===== config.mk =====
export PLATFORM = ihp-sg13g2
export DESIGN_NAME = fare_lookup_flat
export DESIGN_NICKNAME = d
export VERILOG_FILES = /design/src/rtl/fare_pkg.sv /design/src/rtl/fare_lookup_if.sv /design/src/rtl/fare_index_calc.sv /design/src/rtl/fare_lookup.sv /design/src/flat_wrapper.sv
export SDC_FILE = /design/constraint.sdc
export NUM_CORES = 1
export LEC_CHECK = 0
export ABC_CLOCK_PERIOD_IN_PS = 2100
export BUFFER_PORTS_ARGS = -buffer_cell sg13g2_buf_4
export CAP_MARGIN = 20
export CORE_ASPECT_RATIO = 1.5
export CORE_UTILIZATION = 34
export CTS_CLUSTER_DIAMETER = 60
export DETAILED_ROUTE_END_ITERATION = 10
export PLACE_DENSITY_LB_ADDON = 0.25
export SKIP_CTS_REPAIR_TIMING = 1
export SYNTH_ARGS = -nofsm -noshare
export SYNTH_HDL_FRONTEND = slang
export SYNTH_SLANG_ARGS = --single-unit

===== constraint.sdc =====
create_clock -name clk -period 2.1 [get_ports clk]
set_input_delay 0.42 -clock clk [delete_from_list [all_inputs] [get_ports clk]]
set_output_delay 0.42 -clock clk [all_outputs]
set_load 0.01 [all_outputs]

===== src/rtl/fare_pkg.sv =====
// rtl/fare_pkg.sv - shared types, default fare-table geometry and line helpers
// Line geometry is a packed vector of 8-bit first-station numbers, line 0 in the low byte.
package fare_pkg;

  typedef enum logic [2:0] {IDLE, CHECK, CALC, READ, DONE} state_t;

  localparam int MAX_LINES          = 16;
  localparam int DEF_N_LINES        = 4;
  localparam int DEF_STATIONS_TOTAL = 100;
  localparam logic [DEF_N_LINES*8-1:0] DEF_LINE_BASE = {8'd82, 8'd53, 8'd27, 8'd0};

  function automatic int line_base(input logic [MAX_LINES*8-1:0] base, input int i);
    return int'(base[i*8 +: 8]);
  endfunction

  // The last line runs up to the end of the global station range.
  function automatic int line_len(input logic [MAX_LINES*8-1:0] base, input int n_lines,
                                  input int total, input int i);
    if (i >= n_lines - 1) return total - line_base(base, i);
    return line_base(base, i + 1) - line_base(base, i);
  endfunction

endpackage


===== src/rtl/fare_lookup_if.sv =====
// rtl/fare_lookup_if.sv - journey request / fare response handshake bundle
// The selection FSM is the master; the lookup engine is the slave.
interface fare_lookup_if #(
  parameter int LINE_W    = 2,
  parameter int STATION_W = 7,
  parameter int PRICE_W   = 4
);
  logic                 req_valid;
  logic                 req_ready;
  logic [LINE_W-1:0]    start_line;
  logic [STATION_W-1:0] start_stn;
  logic [LINE_W-1:0]    end_line;
  logic [STATION_W-1:0] end_stn;
  logic                 resp_valid;
  logic                 resp_ready;
  logic [PRICE_W-1:0]   resp_price;
  logic                 resp_err;

  modport master (
    output req_valid, start_line, start_stn, end_line, end_stn, resp_ready,
    input  req_ready, resp_valid, resp_price, resp_err
  );

  modport slave (
    input  req_valid, start_line, start_stn, end_line, end_stn, resp_ready,
    output req_ready, resp_valid, resp_price, resp_err
  );
endinterface


===== src/rtl/fare_index_calc.sv =====
// rtl/fare_index_calc.sv - range check, global station numbers and flat table index
// check_en_i registers err/same/from/to; load_i then registers from*STATIONS_TOTAL+to.
module fare_index_calc
  import fare_pkg::*;
#(
  parameter int                     N_LINES        = DEF_N_LINES,
  parameter int                     STATIONS_TOTAL = DEF_STATIONS_TOTAL,
  parameter logic [N_LINES*8-1:0]   LINE_BASE      = DEF_LINE_BASE,
  parameter int                     LINE_W         = 2,
  parameter int                     STATION_W      = 7,
  parameter int                     ADDR_W         = 19
) (
  input  logic                 clk,
  input  logic                 rst_n,
  input  logic                 check_en_i,
  input  logic                 load_i,
  input  logic [LINE_W-1:0]    sl_i,
  input  logic [STATION_W-1:0] ss_i,
  input  logic [LINE_W-1:0]    el_i,
  input  logic [STATION_W-1:0] es_i,
  output logic                 err_o,
  output logic                 same_o,
  output logic [ADDR_W-1:0]    addr_o
);

  localparam logic [MAX_LINES*8-1:0] BASE_EXT = (MAX_LINES*8)'(LINE_BASE);

  logic              s_line_ok, e_line_ok, err_d, same_d;
  logic [ADDR_W-1:0] from_d, to_d;
  logic              err_q, same_q;
  logic [ADDR_W-1:0] from_q, to_q, addr_q;

  // Line lengths and bases are only looked up once the line number is known valid.
  always_comb begin
    s_line_ok = 32'(sl_i) < 32'(N_LINES);
    e_line_ok = 32'(el_i) < 32'(N_LINES);
    err_d     = 1'b1;
    from_d    = '0;
    to_d      = '0;
    if (s_line_ok && e_line_ok) begin
      err_d  = (32'(ss_i) >= line_len(BASE_EXT, N_LINES, STATIONS_TOTAL, 32'(sl_i)))
            || (32'(es_i) >= line_len(BASE_EXT, N_LINES, STATIONS_TOTAL, 32'(el_i)));
      from_d = ADDR_W'(line_base(BASE_EXT, 32'(sl_i)) + 32'(ss_i));
      to_d   = ADDR_W'(line_base(BASE_EXT, 32'(el_i)) + 32'(es_i));
    end
    same_d = !err_d && (from_d == to_d);
  end

  always_ff @(posedge clk or negedge rst_n) begin
    if (!rst_n) begin
      err_q  <= 1'b0;
      same_q <= 1'b0;
      from_q <= '0;
      to_q   <= '0;
      addr_q <= '0;
    end else begin
      if (check_en_i) begin
        err_q  <= err_d;
        same_q <= same_d;
        from_q <= from_d;
        to_q   <= to_d;
      end
      if (load_i) addr_q <= from_q * ADDR_W'(STATIONS_TOTAL) + to_q;
    end
  end

  assign err_o  = err_q;
  assign same_o = same_q;
  assign addr_o = addr_q;

endmodule


===== src/rtl/fare_lookup.sv =====
// rtl/fare_lookup.sv - fare-table lookup engine between selection FSM and price BRAM
// One request in flight; BRAM port A lives outside and is read once per valid journey.
module fare_lookup
  import fare_pkg::*;
#(
  parameter int                   N_LINES        = DEF_N_LINES,
  parameter int                   STATIONS_TOTAL = DEF_STATIONS_TOTAL,
  parameter logic [N_LINES*8-1:0] LINE_BASE      = DEF_LINE_BASE,
  parameter int                   STATION_W      = 7,
  parameter int                   ADDR_W         = 19,
  parameter int                   PRICE_W        = 4,
  parameter int                   RAM_LAT        = 1
) (
  input  logic                clk,
  input  logic                rst_n,
  fare_lookup_if.slave        bus,
  output logic                ram_en,
  output logic [ADDR_W-1:0]   ram_addr,
  input  logic [PRICE_W-1:0]  ram_dout
);

  localparam int LINE_W = (N_LINES > 1) ? $clog2(N_LINES) : 1;

  state_t               state_q, state_d;
  logic [1:0]           lat_cnt_q, lat_cnt_d;
  logic [PRICE_W-1:0]   price_q, price_d;
  logic                 rerr_q, rerr_d;
  logic                 ram_en_q, ram_en_d;
  logic [LINE_W-1:0]    sl_q, el_q;
  logic [STATION_W-1:0] ss_q, es_q;
  logic                 check_en, load_addr, idx_err, idx_same;

  fare_index_calc #(
    .N_LINES(N_LINES), .STATIONS_TOTAL(STATIONS_TOTAL), .LINE_BASE(LINE_BASE),
    .LINE_W(LINE_W), .STATION_W(STATION_W), .ADDR_W(ADDR_W)
  ) u_index (
    .clk(clk), .rst_n(rst_n), .check_en_i(check_en), .load_i(load_addr),
    .sl_i(sl_q), .ss_i(ss_q), .el_i(el_q), .es_i(es_q),
    .err_o(idx_err), .same_o(idx_same), .addr_o(ram_addr)
  );

  always_comb begin
    state_d   = state_q;
    lat_cnt_d = lat_cnt_q;
    price_d   = price_q;
    rerr_d    = rerr_q;
    ram_en_d  = 1'b0;
    check_en  = 1'b0;
    load_addr = 1'b0;
    case (state_q)
      IDLE:  if (bus.req_valid) state_d = CHECK;
      CHECK: begin
        check_en = 1'b1;
        state_d  = CALC;
      end
      // Error and same-station results leave here without touching the RAM.
      CALC: begin
        if (idx_err || idx_same) begin
          price_d = '0;
          rerr_d  = idx_err;
          state_d = DONE;
        end else begin
          load_addr = 1'b1;
          ram_en_d  = 1'b1;
          lat_cnt_d = '0;
          state_d   = READ;
        end
      end
      READ: begin
        if (lat_cnt_q == 2'(RAM_LAT)) begin
          price_d = ram_dout;
          rerr_d  = 1'b0;
          state_d = DONE;
        end else begin
          lat_cnt_d = lat_cnt_q + 2'd1;
        end
      end
      DONE:    if (bus.resp_ready) state_d = IDLE;
      default: state_d = IDLE;
    endcase
  end

  always_ff @(posedge clk or negedge rst_n) begin
    if (!rst_n) begin
      state_q   <= IDLE;
      lat_cnt_q <= '0;
      price_q   <= '0;
      rerr_q    <= 1'b0;
      ram_en_q  <= 1'b0;
      sl_q      <= '0;
      ss_q      <= '0;
      el_q      <= '0;
      es_q      <= '0;
    end else begin
      state_q   <= state_d;
      lat_cnt_q <= lat_cnt_d;
      price_q   <= price_d;
      rerr_q    <= rerr_d;
      ram_en_q  <= ram_en_d;
      if (state_q == IDLE && bus.req_valid) begin
        sl_q <= bus.start_line;
        ss_q <= bus.start_stn;
        el_q <= bus.end_line;
        es_q <= bus.end_stn;
      end
    end
  end

  assign bus.req_ready  = (state_q == IDLE);
  assign bus.resp_valid = (state_q == DONE);
  assign bus.resp_price = price_q;
  assign bus.resp_err   = rerr_q;
  assign ram_en         = ram_en_q;

endmodule

===== src/flat_wrapper.sv =====
// flat-port wrapper written by rule: the top's interface ports become plain ports
module fare_lookup_flat import fare_pkg::*;
#(
  parameter int                   N_LINES        = DEF_N_LINES,
  parameter int                   STATIONS_TOTAL = DEF_STATIONS_TOTAL,
  parameter logic [N_LINES*8-1:0] LINE_BASE      = DEF_LINE_BASE,
  parameter int                   STATION_W      = 7,
  parameter int                   ADDR_W         = 19,
  parameter int                   PRICE_W        = 4,
  parameter int                   RAM_LAT        = 1
)
  (clk, rst_n, ram_en, ram_addr, ram_dout, bus_req_valid, bus_start_line, bus_start_stn, bus_end_line, bus_end_stn, bus_resp_ready, bus_req_ready, bus_resp_valid, bus_resp_price, bus_resp_err);
  fare_lookup_if #(.STATION_W(STATION_W), .PRICE_W(PRICE_W)) bus_i ();
  input  logic clk;
  input  logic rst_n;
  output logic ram_en;
  output logic [ADDR_W-1:0] ram_addr;
  input  logic [PRICE_W-1:0] ram_dout;
  input wire logic [$bits(bus_i.req_valid)-1:0] bus_req_valid;
  input wire logic [$bits(bus_i.start_line)-1:0] bus_start_line;
  input wire logic [$bits(bus_i.start_stn)-1:0] bus_start_stn;
  input wire logic [$bits(bus_i.end_line)-1:0] bus_end_line;
  input wire logic [$bits(bus_i.end_stn)-1:0] bus_end_stn;
  input wire logic [$bits(bus_i.resp_ready)-1:0] bus_resp_ready;
  output wire logic [$bits(bus_i.req_ready)-1:0] bus_req_ready;
  output wire logic [$bits(bus_i.resp_valid)-1:0] bus_resp_valid;
  output wire logic [$bits(bus_i.resp_price)-1:0] bus_resp_price;
  output wire logic [$bits(bus_i.resp_err)-1:0] bus_resp_err;
  assign bus_i.req_valid = bus_req_valid;
  assign bus_i.start_line = bus_start_line;
  assign bus_i.start_stn = bus_start_stn;
  assign bus_i.end_line = bus_end_line;
  assign bus_i.end_stn = bus_end_stn;
  assign bus_i.resp_ready = bus_resp_ready;
  assign bus_req_ready = bus_i.req_ready;
  assign bus_resp_valid = bus_i.resp_valid;
  assign bus_resp_price = bus_i.resp_price;
  assign bus_resp_err = bus_i.resp_err;
  fare_lookup #(.N_LINES(N_LINES), .STATIONS_TOTAL(STATIONS_TOTAL), .LINE_BASE(LINE_BASE), .STATION_W(STATION_W), .ADDR_W(ADDR_W), .PRICE_W(PRICE_W), .RAM_LAT(RAM_LAT)) u_core (.clk(clk), .rst_n(rst_n), .bus(bus_i), .ram_en(ram_en), .ram_addr(ram_addr), .ram_dout(ram_dout));
endmodule

==> summary.md, run 1 <==
| Metric | Value |
|---|---|
| Result of the run | `finished with violations` |
| Violations in the final reports | `fanout limit` |
| Number of buffers created by CTS | `17` |
| Global route overflow | `0` |
| Area overhead of the layout relative to synthesis | `16.8%` |
| Max-Slew Margin vs Limit | `78.3%` |
| Number of tap instances | `0` |
| Post-synth design cell area | `7620 um^2` |
| Critical path arrival | `2.08 ns` |
| Mean post-synth cell area | `15.4 um^2` |
| Max Clock Freq | `524 MHz` |
| Hold path startpoint | `u_core.lat_cnt_q[1]` |
| Pins over their fanout limit | `1` |
| Detailed Routing Iterations Pass 1 | `4` |
| Largest net degree at the start of global routing | `17` |
| Max-slew violations | `0` |
| Count of distinct cell types in the synthesized netlist | `39` |
| Nature of the critical path endpoint | `flop` |
| Clock Sink Count | `62` |
| Core footprint | `22100 um^2` |
| Initial drt markers | `133` |
| Wire length on Metal4 | `359 um` |
| Time the final worst path needs with I/O delays and setup | `1.91 ns` |
| Number of cells on the worst hold path | `1` |
| Ratio of final minimum period to clock period | `90.9%` |
| Ratio of cells with drive above 1 in the final layout | `14.5%` |
| Total Routing Usage GR | `5.62%` |
| Startpoint class of the critical path | `flop` |
| CTS Buffer Depth | `2` |
| Setup repair after global routing missed its margin | `no` |
| H-tree depth | `4` |
| Crit Path Class | `reg2reg` |
| DRC errors left | `0` |
| Metal3 routed WL | `5190 um` |
| Effective utilization at floorplan | `34.4%` |
| Cell types occupying the most area after synthesis | `dfrbpq_1 (40%), mux2_1 (8.1%), xnor2_1 (8.0%)` |
| Post-detailed-route count of antenna-violating nets | `0` |
| Via/cell ratio | `6.06` |
| Critical Path RT | `2.27 ns` |
| Placed Cells incl. Taps | `541` |
| Highest signal layer in the routed design | `Metal5` |
| Post-synthesis sequential element count | `62` |
| Total wirelength of the detailed-routed design | `13700 um` |
| Final worst-path setup slack | `0.192 ns` |
| Transition at the pin with the smallest max-transition slack | `0.543 ns` |
| Inserted Diodes | `0` |
| Most used DFF post-synth | `dfrbpq_1` |
| Cell count of the worst reg-to-reg path | `11` |
| Row count | `48` |
| Count of final setup violators | `0` |
| Highest net fanout along the worst path | `7` |
| Initial antenna violation count | `0` |
| Routed length per instance | `24.6 um` |
| Horiz. Die Dim | `157 um` |
| Wire length of the first global-routing pass | `22200 um` |
| Clock transition time at the flip-flop clock pins of the worst setup and hold paths | `0.03 ns` |
| HPWL after detailed placement | `11100 um` |
| Top-Level Pins | `53` |
| Min-delay worst type | `reg2reg` |
| Portion of the post-synthesis area used by sequential elements | `39.9%` |
| Cell type contributing the most total cell area after synthesis | `dfrbpq_1` |
| TritonCTS clock tree | `built` |
| Root cell of the clock tree | `buf_8` |
| Die boundary height | `218 um` |
| Hold endpoint | `u_core.lat_cnt_q[1]` |
| Summed negative setup slack over all endpoints | `0 ns` |
| R2r setup slk | `0.19 ns` |
| Start point of the critical path | `u_core.u_index.from_q[3]` |
| Final hold violations | `0` |
| Filler cells | `1375` |
| Number of port buffers | `48` |
| DRT Metal2 WL | `8190 um` |
| Area enclosed by the die boundary | `34300 um^2` |
| Yosys warnings | `1` |
| Worst-case setup slack after placement | `0.217 ns` |
| Most common library cell in the layout ignoring fill and taps | `dfrbpq_1` |
| Area share of the leading cell type in the synthesized netlist | `39.9%` |
| Detailed-route via count | `3394` |
| Number of nets in the final layout | `586` |
| Insertion delay to the later sink of the worst-skew pair | `0.29 ns` |
| Worst clock skew | `0.00696 ns` |
| Finished Layout Cells | `560` |
| Count of maximum capacitance violations | `0` |
| Weighted congestion at the end of routability-driven global placement | `0.501` |
| Most frequent cells in the layout | `dfrbpq_1 (62), o21ai_1 (49), nand2_1 (48), buf_4 (48), xnor2_1 (42)` |
| Cell count after synthesis | `493` |
| Worst r2r src | `u_core.u_index.from_q[3]` |
| Via count of the first global-routing pass | `3424` |
| Reg2reg end | `u_core.u_index.addr_o[13]` |
==> worst max-delay path: stages, from the launching register on <==
cell and delay (ns):
dfrbpq_1 0.25, buf_1 0.17, nand2b_1 0.12, a221oi_1 0.08, nand2b_2 0.16, or3_1 0.23
xnor2_1 0.14, mux2_1 0.14, nor3_2 0.12, nand3_1 0.14, xnor2_1 0.12, mux2_1 0.12
==> per-stage QoR <==
| stage | hold slack, ns | utilization (%) | instance area [um^2] |
|---|---|---|---|
| after floorplan | 0.260 | - | 7640 |
| after global placement | 0.275 | 36.8 | 8130 |
| after detailed placement | 0.285 | 36.8 | 8130 |
| after CTS | 0.270 | 40.2 | 8890 |
| after global routing | 0.264 | 40.2 | 8890 |
| final | 0.286 | 40.2 | 8890 |
==> synthesized netlist by cell type (all sizes together) (7+ instances only) <==
master	n
a21oi	37
nor2	32
and2	10
a22oi	13
nand2	49
mux2	34
nor3	11
xnor2	42
nor4	7
nand2b	13
buf	47
inv	23
xor2	12
nor2b	10
nand3	12
o21ai	49
a21o	7
dfrbpq	62
==> how the worst max path moves through the flow <==
stage                                end  cells past startpoint
2_1_floorplan  u_core.u_index.addr_o[13]                     11
3_3_place_gp   u_core.u_index.addr_o[13]                     11
3_5_place_dp   u_core.u_index.addr_o[13]                     11
4_1_cts        u_core.u_index.addr_o[13]                     11
5_1_grt        u_core.u_index.addr_o[13]                     11
6_report       u_core.u_index.addr_o[13]                     11
==> registers in the layout, indices dropped and copies added (netlist names) <==
| name | flops |
|---|---|
| u_core.lat_cnt_q | 2 |
| u_core.u_index.addr_o | 15 |
| u_core.u_index.same_o | 1 |
| u_core.es_q | 7 |
| u_core.sl_q | 2 |
| u_core.state_q | 3 |
| u_core.u_index.to_q | 8 |
| u_core.ss_q | 7 |
| u_core.el_q | 2 |
| u_core.u_index.err_o | 1 |
| u_core.bus.resp_err | 1 |
| u_core.ram_en | 1 |
| u_core.bus.resp_price | 4 |
| u_core.u_index.from_q | 8 |
==> cell families (layout without fill, tap and decap cells) <==
family	after synthesis	count (layout)	synth area share, %
and+or+nand+nor	160	160	18.5
AOI/OAI and AO/OA	112	112	14.5
buffers and inverters	70	134	8.60
DFF	62	62	39.9
xor gates and xnor gates	54	54	10.3
muxes	34	34	8.10
other	1	4	0.0953
==> routing by layer <==
| layer | vias to the layer above | GRT usage (%) |
|---|---|---|
| Metal5 | - | 0 |
| Metal4 | 2 | 0.0638 |
| Metal3 | 75 | 7.82 |
| Metal2 | 1486 | 15.3 |
| Metal1 | 1831 | - |
==> cell type report <==
class | count | area [um^2] | area share, %
tie cells | 4 | 29.0 | 0.327
repair buffers | 92 | 1020 | 11.5
multi-input cells | 360 | 3920 | 44.0
clock inverters | 2 | 10.9 | 0.122
clock buffers | 17 | 749 | 8.43
flip-flops and latches | 62 | 3040 | 34.2
inverters | 23 | 127 | 1.43
Power of run 1 is not shown: default switching activity piles up to over one toggle a cycle in this logic, so the estimate is an artifact.
==> inputs of run 2 (changes only) <==
--- a/config.mk
+++ b/config.mk
@@ -13,6 +13,7 @@
 export CTS_CLUSTER_DIAMETER = 60
 export DETAILED_ROUTE_END_ITERATION = 10
 export PLACE_DENSITY_LB_ADDON = 0.25
+export REMOVE_ABC_BUFFERS = 1
 export SKIP_CTS_REPAIR_TIMING = 1
 export SYNTH_ARGS = -nofsm -noshare
 export SYNTH_HDL_FRONTEND = slang
==> run 2 against run 1 <==
  * The run still ends with fanout limit unresolved
  * First-iteration DRC count is 35% higher
  * Worst hold slack worse by 0.0078 ns
  * Via count is 0.53% higher
  * Sequential cell count stayed put
  * Design area is 0.37% higher
  * Wire length is 3.1% lower
  * Fmax is 0.22% lower
  * Critical path type unchanged
  * Critical endpoint unchanged
==> summary.md, run 2 (synthesis gave the netlist of run 1 again) <==
| Metric | Value |
|---|---|
| Cell count of the worst reg-to-reg path | `11` |
| Filler cells | `1384` |
| Effective utilization at floorplan | `34.4%` |
| R2r setup slk | `0.19 ns` |
| Number of port buffers | `48` |
| Detailed-route via count | `3412` |
| Clock Sink Count | `62` |
| Ratio of final minimum period to clock period | `91.1%` |
| Final cell area excluding filler cells | `8920 um^2` |
| Total Routing Usage GR | `5.48%` |
| Cells along the critical path | `buf_1, nand2_1, a22oi_1, a21oi_2, or3_1, xnor2_1, mux2_1, nor3_2, nand3_1, xnor2_1, mux2_1` |
| Initial antenna violation count | `0` |
| Min-delay worst type | `in2reg` |
| Row count | `48` |
| Wire length of the first global-routing pass | `21500 um` |
| Die boundary height | `218 um` |
| FF/Latch Area | `3040 um^2` |
| Transition at the pin with the smallest max-transition slack | `0.566 ns` |
| Count of final setup violators | `0` |
| Summed negative setup slack over all endpoints | `0 ns` |
| Area of combinational cells with multiple inputs | `3920 um^2` |
| Total wirelength of the detailed-routed design | `13300 um` |
| Via count of the first global-routing pass | `3427` |
| Max reg flops | `15` |
| Core footprint | `22100 um^2` |
| Routed length per instance | `23.6 um` |
| Max Clock Freq | `523 MHz` |
| Ratio of cells with drive above 1 in the final layout | `14.0%` |
| Result of the run | `finished with violations` |
| Initial drt markers | `179` |
| Horiz. Die Dim | `157 um` |
| Start point of the critical path | `u_core.u_index.from_q[3]` |
| Area overhead of the layout relative to synthesis | `17.2%` |
| Time the final worst path needs with I/O delays and setup | `1.91 ns` |
| Global route overflow | `0` |
| Final hold violations | `0` |
| Max-Slew Margin vs Limit | `77.4%` |
| Hold path startpoint | `bus_resp_ready` |
| Critical path arrival | `2.09 ns` |
| Termination of the worst setup path | `u_core.u_index.addr_o[13]` |
| Worst r2r src | `u_core.u_index.from_q[3]` |
| Insertion delay to the later sink of the worst-skew pair | `0.30 ns` |
| Area enclosed by the die boundary | `34300 um^2` |
| Startpoint class of the critical path | `flop` |
| DRC errors left | `0` |
| Largest net degree at the start of global routing | `17` |
| Pins over their fanout limit | `1` |
| CTS Buffer Depth | `2` |
| Number of cells on the critical path | `11` |
| Clock transition time at the flip-flop clock pins of the worst setup and hold paths | `0.03 ns` |
| Most common library cell in the layout ignoring fill and taps | `dfrbpq_1` |
| Number of buffers created by CTS | `17` |
| Slowest cell on the critical path | `or3_1` |
| CP delay by family, top | `simple AND/OR/NAND/NOR gates` |
| Highest net fanout along the worst path | `8` |
| Number of tap instances | `0` |
| Weighted congestion at the end of routability-driven global placement | `0.469` |
| HPWL after detailed placement | `10700 um` |
| TritonCTS clock tree | `built` |
| Detailed Routing Iterations Pass 1 | `4` |
| Reg2reg end | `u_core.u_index.addr_o[13]` |
| Max-slew violations | `0` |
| Violations in the final reports | `fanout limit` |
| Crit-path max cell delay | `0.23 ns` |
| Count of maximum capacitance violations | `0` |
| Via/cell ratio | `6.04` |
| H-tree depth | `4` |
| Nature of the critical path endpoint | `flop` |
| Top-Level Pins | `53` |
| Worst clock skew | `0.00620 ns` |
| Post-detailed-route count of antenna-violating nets | `0` |
| Setup repair after global routing missed its margin | `no` |
| Number of nets in the final layout | `591` |
| Bufs and invs on worst path | `1` |
| Placed Instance Area | `8150 um^2` |
| Critical Path RT | `2.28 ns` |
| Inserted Diodes | `0` |
| Most frequent cells in the layout | `dfrbpq_1 (62), o21ai_1 (49), nand2_1 (48), buf_4 (48), buf_1 (48)` |
| Crit Path Class | `reg2reg` |
| Root cell of the clock tree | `buf_8` |
==> run 2: cell types whose count changed in the layout (fill, tap and decap cells not counted) <==
cell	before	now
buf_1	41	48
buf_2	3	1
==> run 2: worst min path at each step <==
stage | slack, ns | cells past startpoint | to
floorplan | 0.26 | 2 | u_core.u_index.same_o
global route | 0.27 | 2 | u_core.state_q[2]
CTS | 0.26 | 2 | u_core.state_q[2]
global placement | 0.27 | 1 | u_core.lat_cnt_q[1]
detailed placement | 0.29 | 1 | u_core.lat_cnt_q[1]
finish | 0.28 | 2 | u_core.state_q[2]
==> run 2: per-stage QoR <==
step / util (%) / hold slack (ns) / worst slack, ns / std cells
final: 40.3 / 0.279 / 0.188 / 565
after floorplan: - / 0.260 / 0.184 / 449
after CTS: 40.3 / 0.262 / 0.186 / 563
after global routing: 40.3 / 0.266 / 0.0210 / 565
after global placement: 36.8 / 0.273 / 0.243 / 544
after detailed placement: 36.8 / 0.290 / 0.187 / 544
==> run 2: metal layers <==
| layer | track usage [%] | part of all wire, % | wire [um] | vias to the layer above |
|---|---|---|---|---|
| Metal1 | - | - | - | 1852 |
| Metal2 | 14.7 | 58 | 7790 | 1493 |
| Metal3 | 7.84 | 39 | 5190 | 65 |
| Metal4 | 0 | 2.5 | 334 | 2 |
| Metal5 | 0 | 0.030 | 4 | - |
==> run 2: worst register-to-register path, stage by stage, from the launching register on <==
cell	delay (ns)
dfrbpq_1	0.22
buf_1	0.19
nand2_1	0.13
a22oi_1	0.14
a21oi_2	0.12
or3_1	0.23
xnor2_1	0.14
mux2_1	0.15
nor3_2	0.12
nand3_1	0.14
xnor2_1	0.12
mux2_1	0.11
==> run 2: area by class of cell <==
type / instances / share of cell area, %
Tie cell: 4 / 0.325
Inverter: 23 / 1.42
Sequential cell: 62 / 34.0
Timing Repair Buffer: 97 / 11.8
Clock inverter: 2 / 0.122
Clock buffer: 17 / 8.40
Multi-Input combinational cell: 360 / 43.9
Power of run 2 is left out for the same reason.
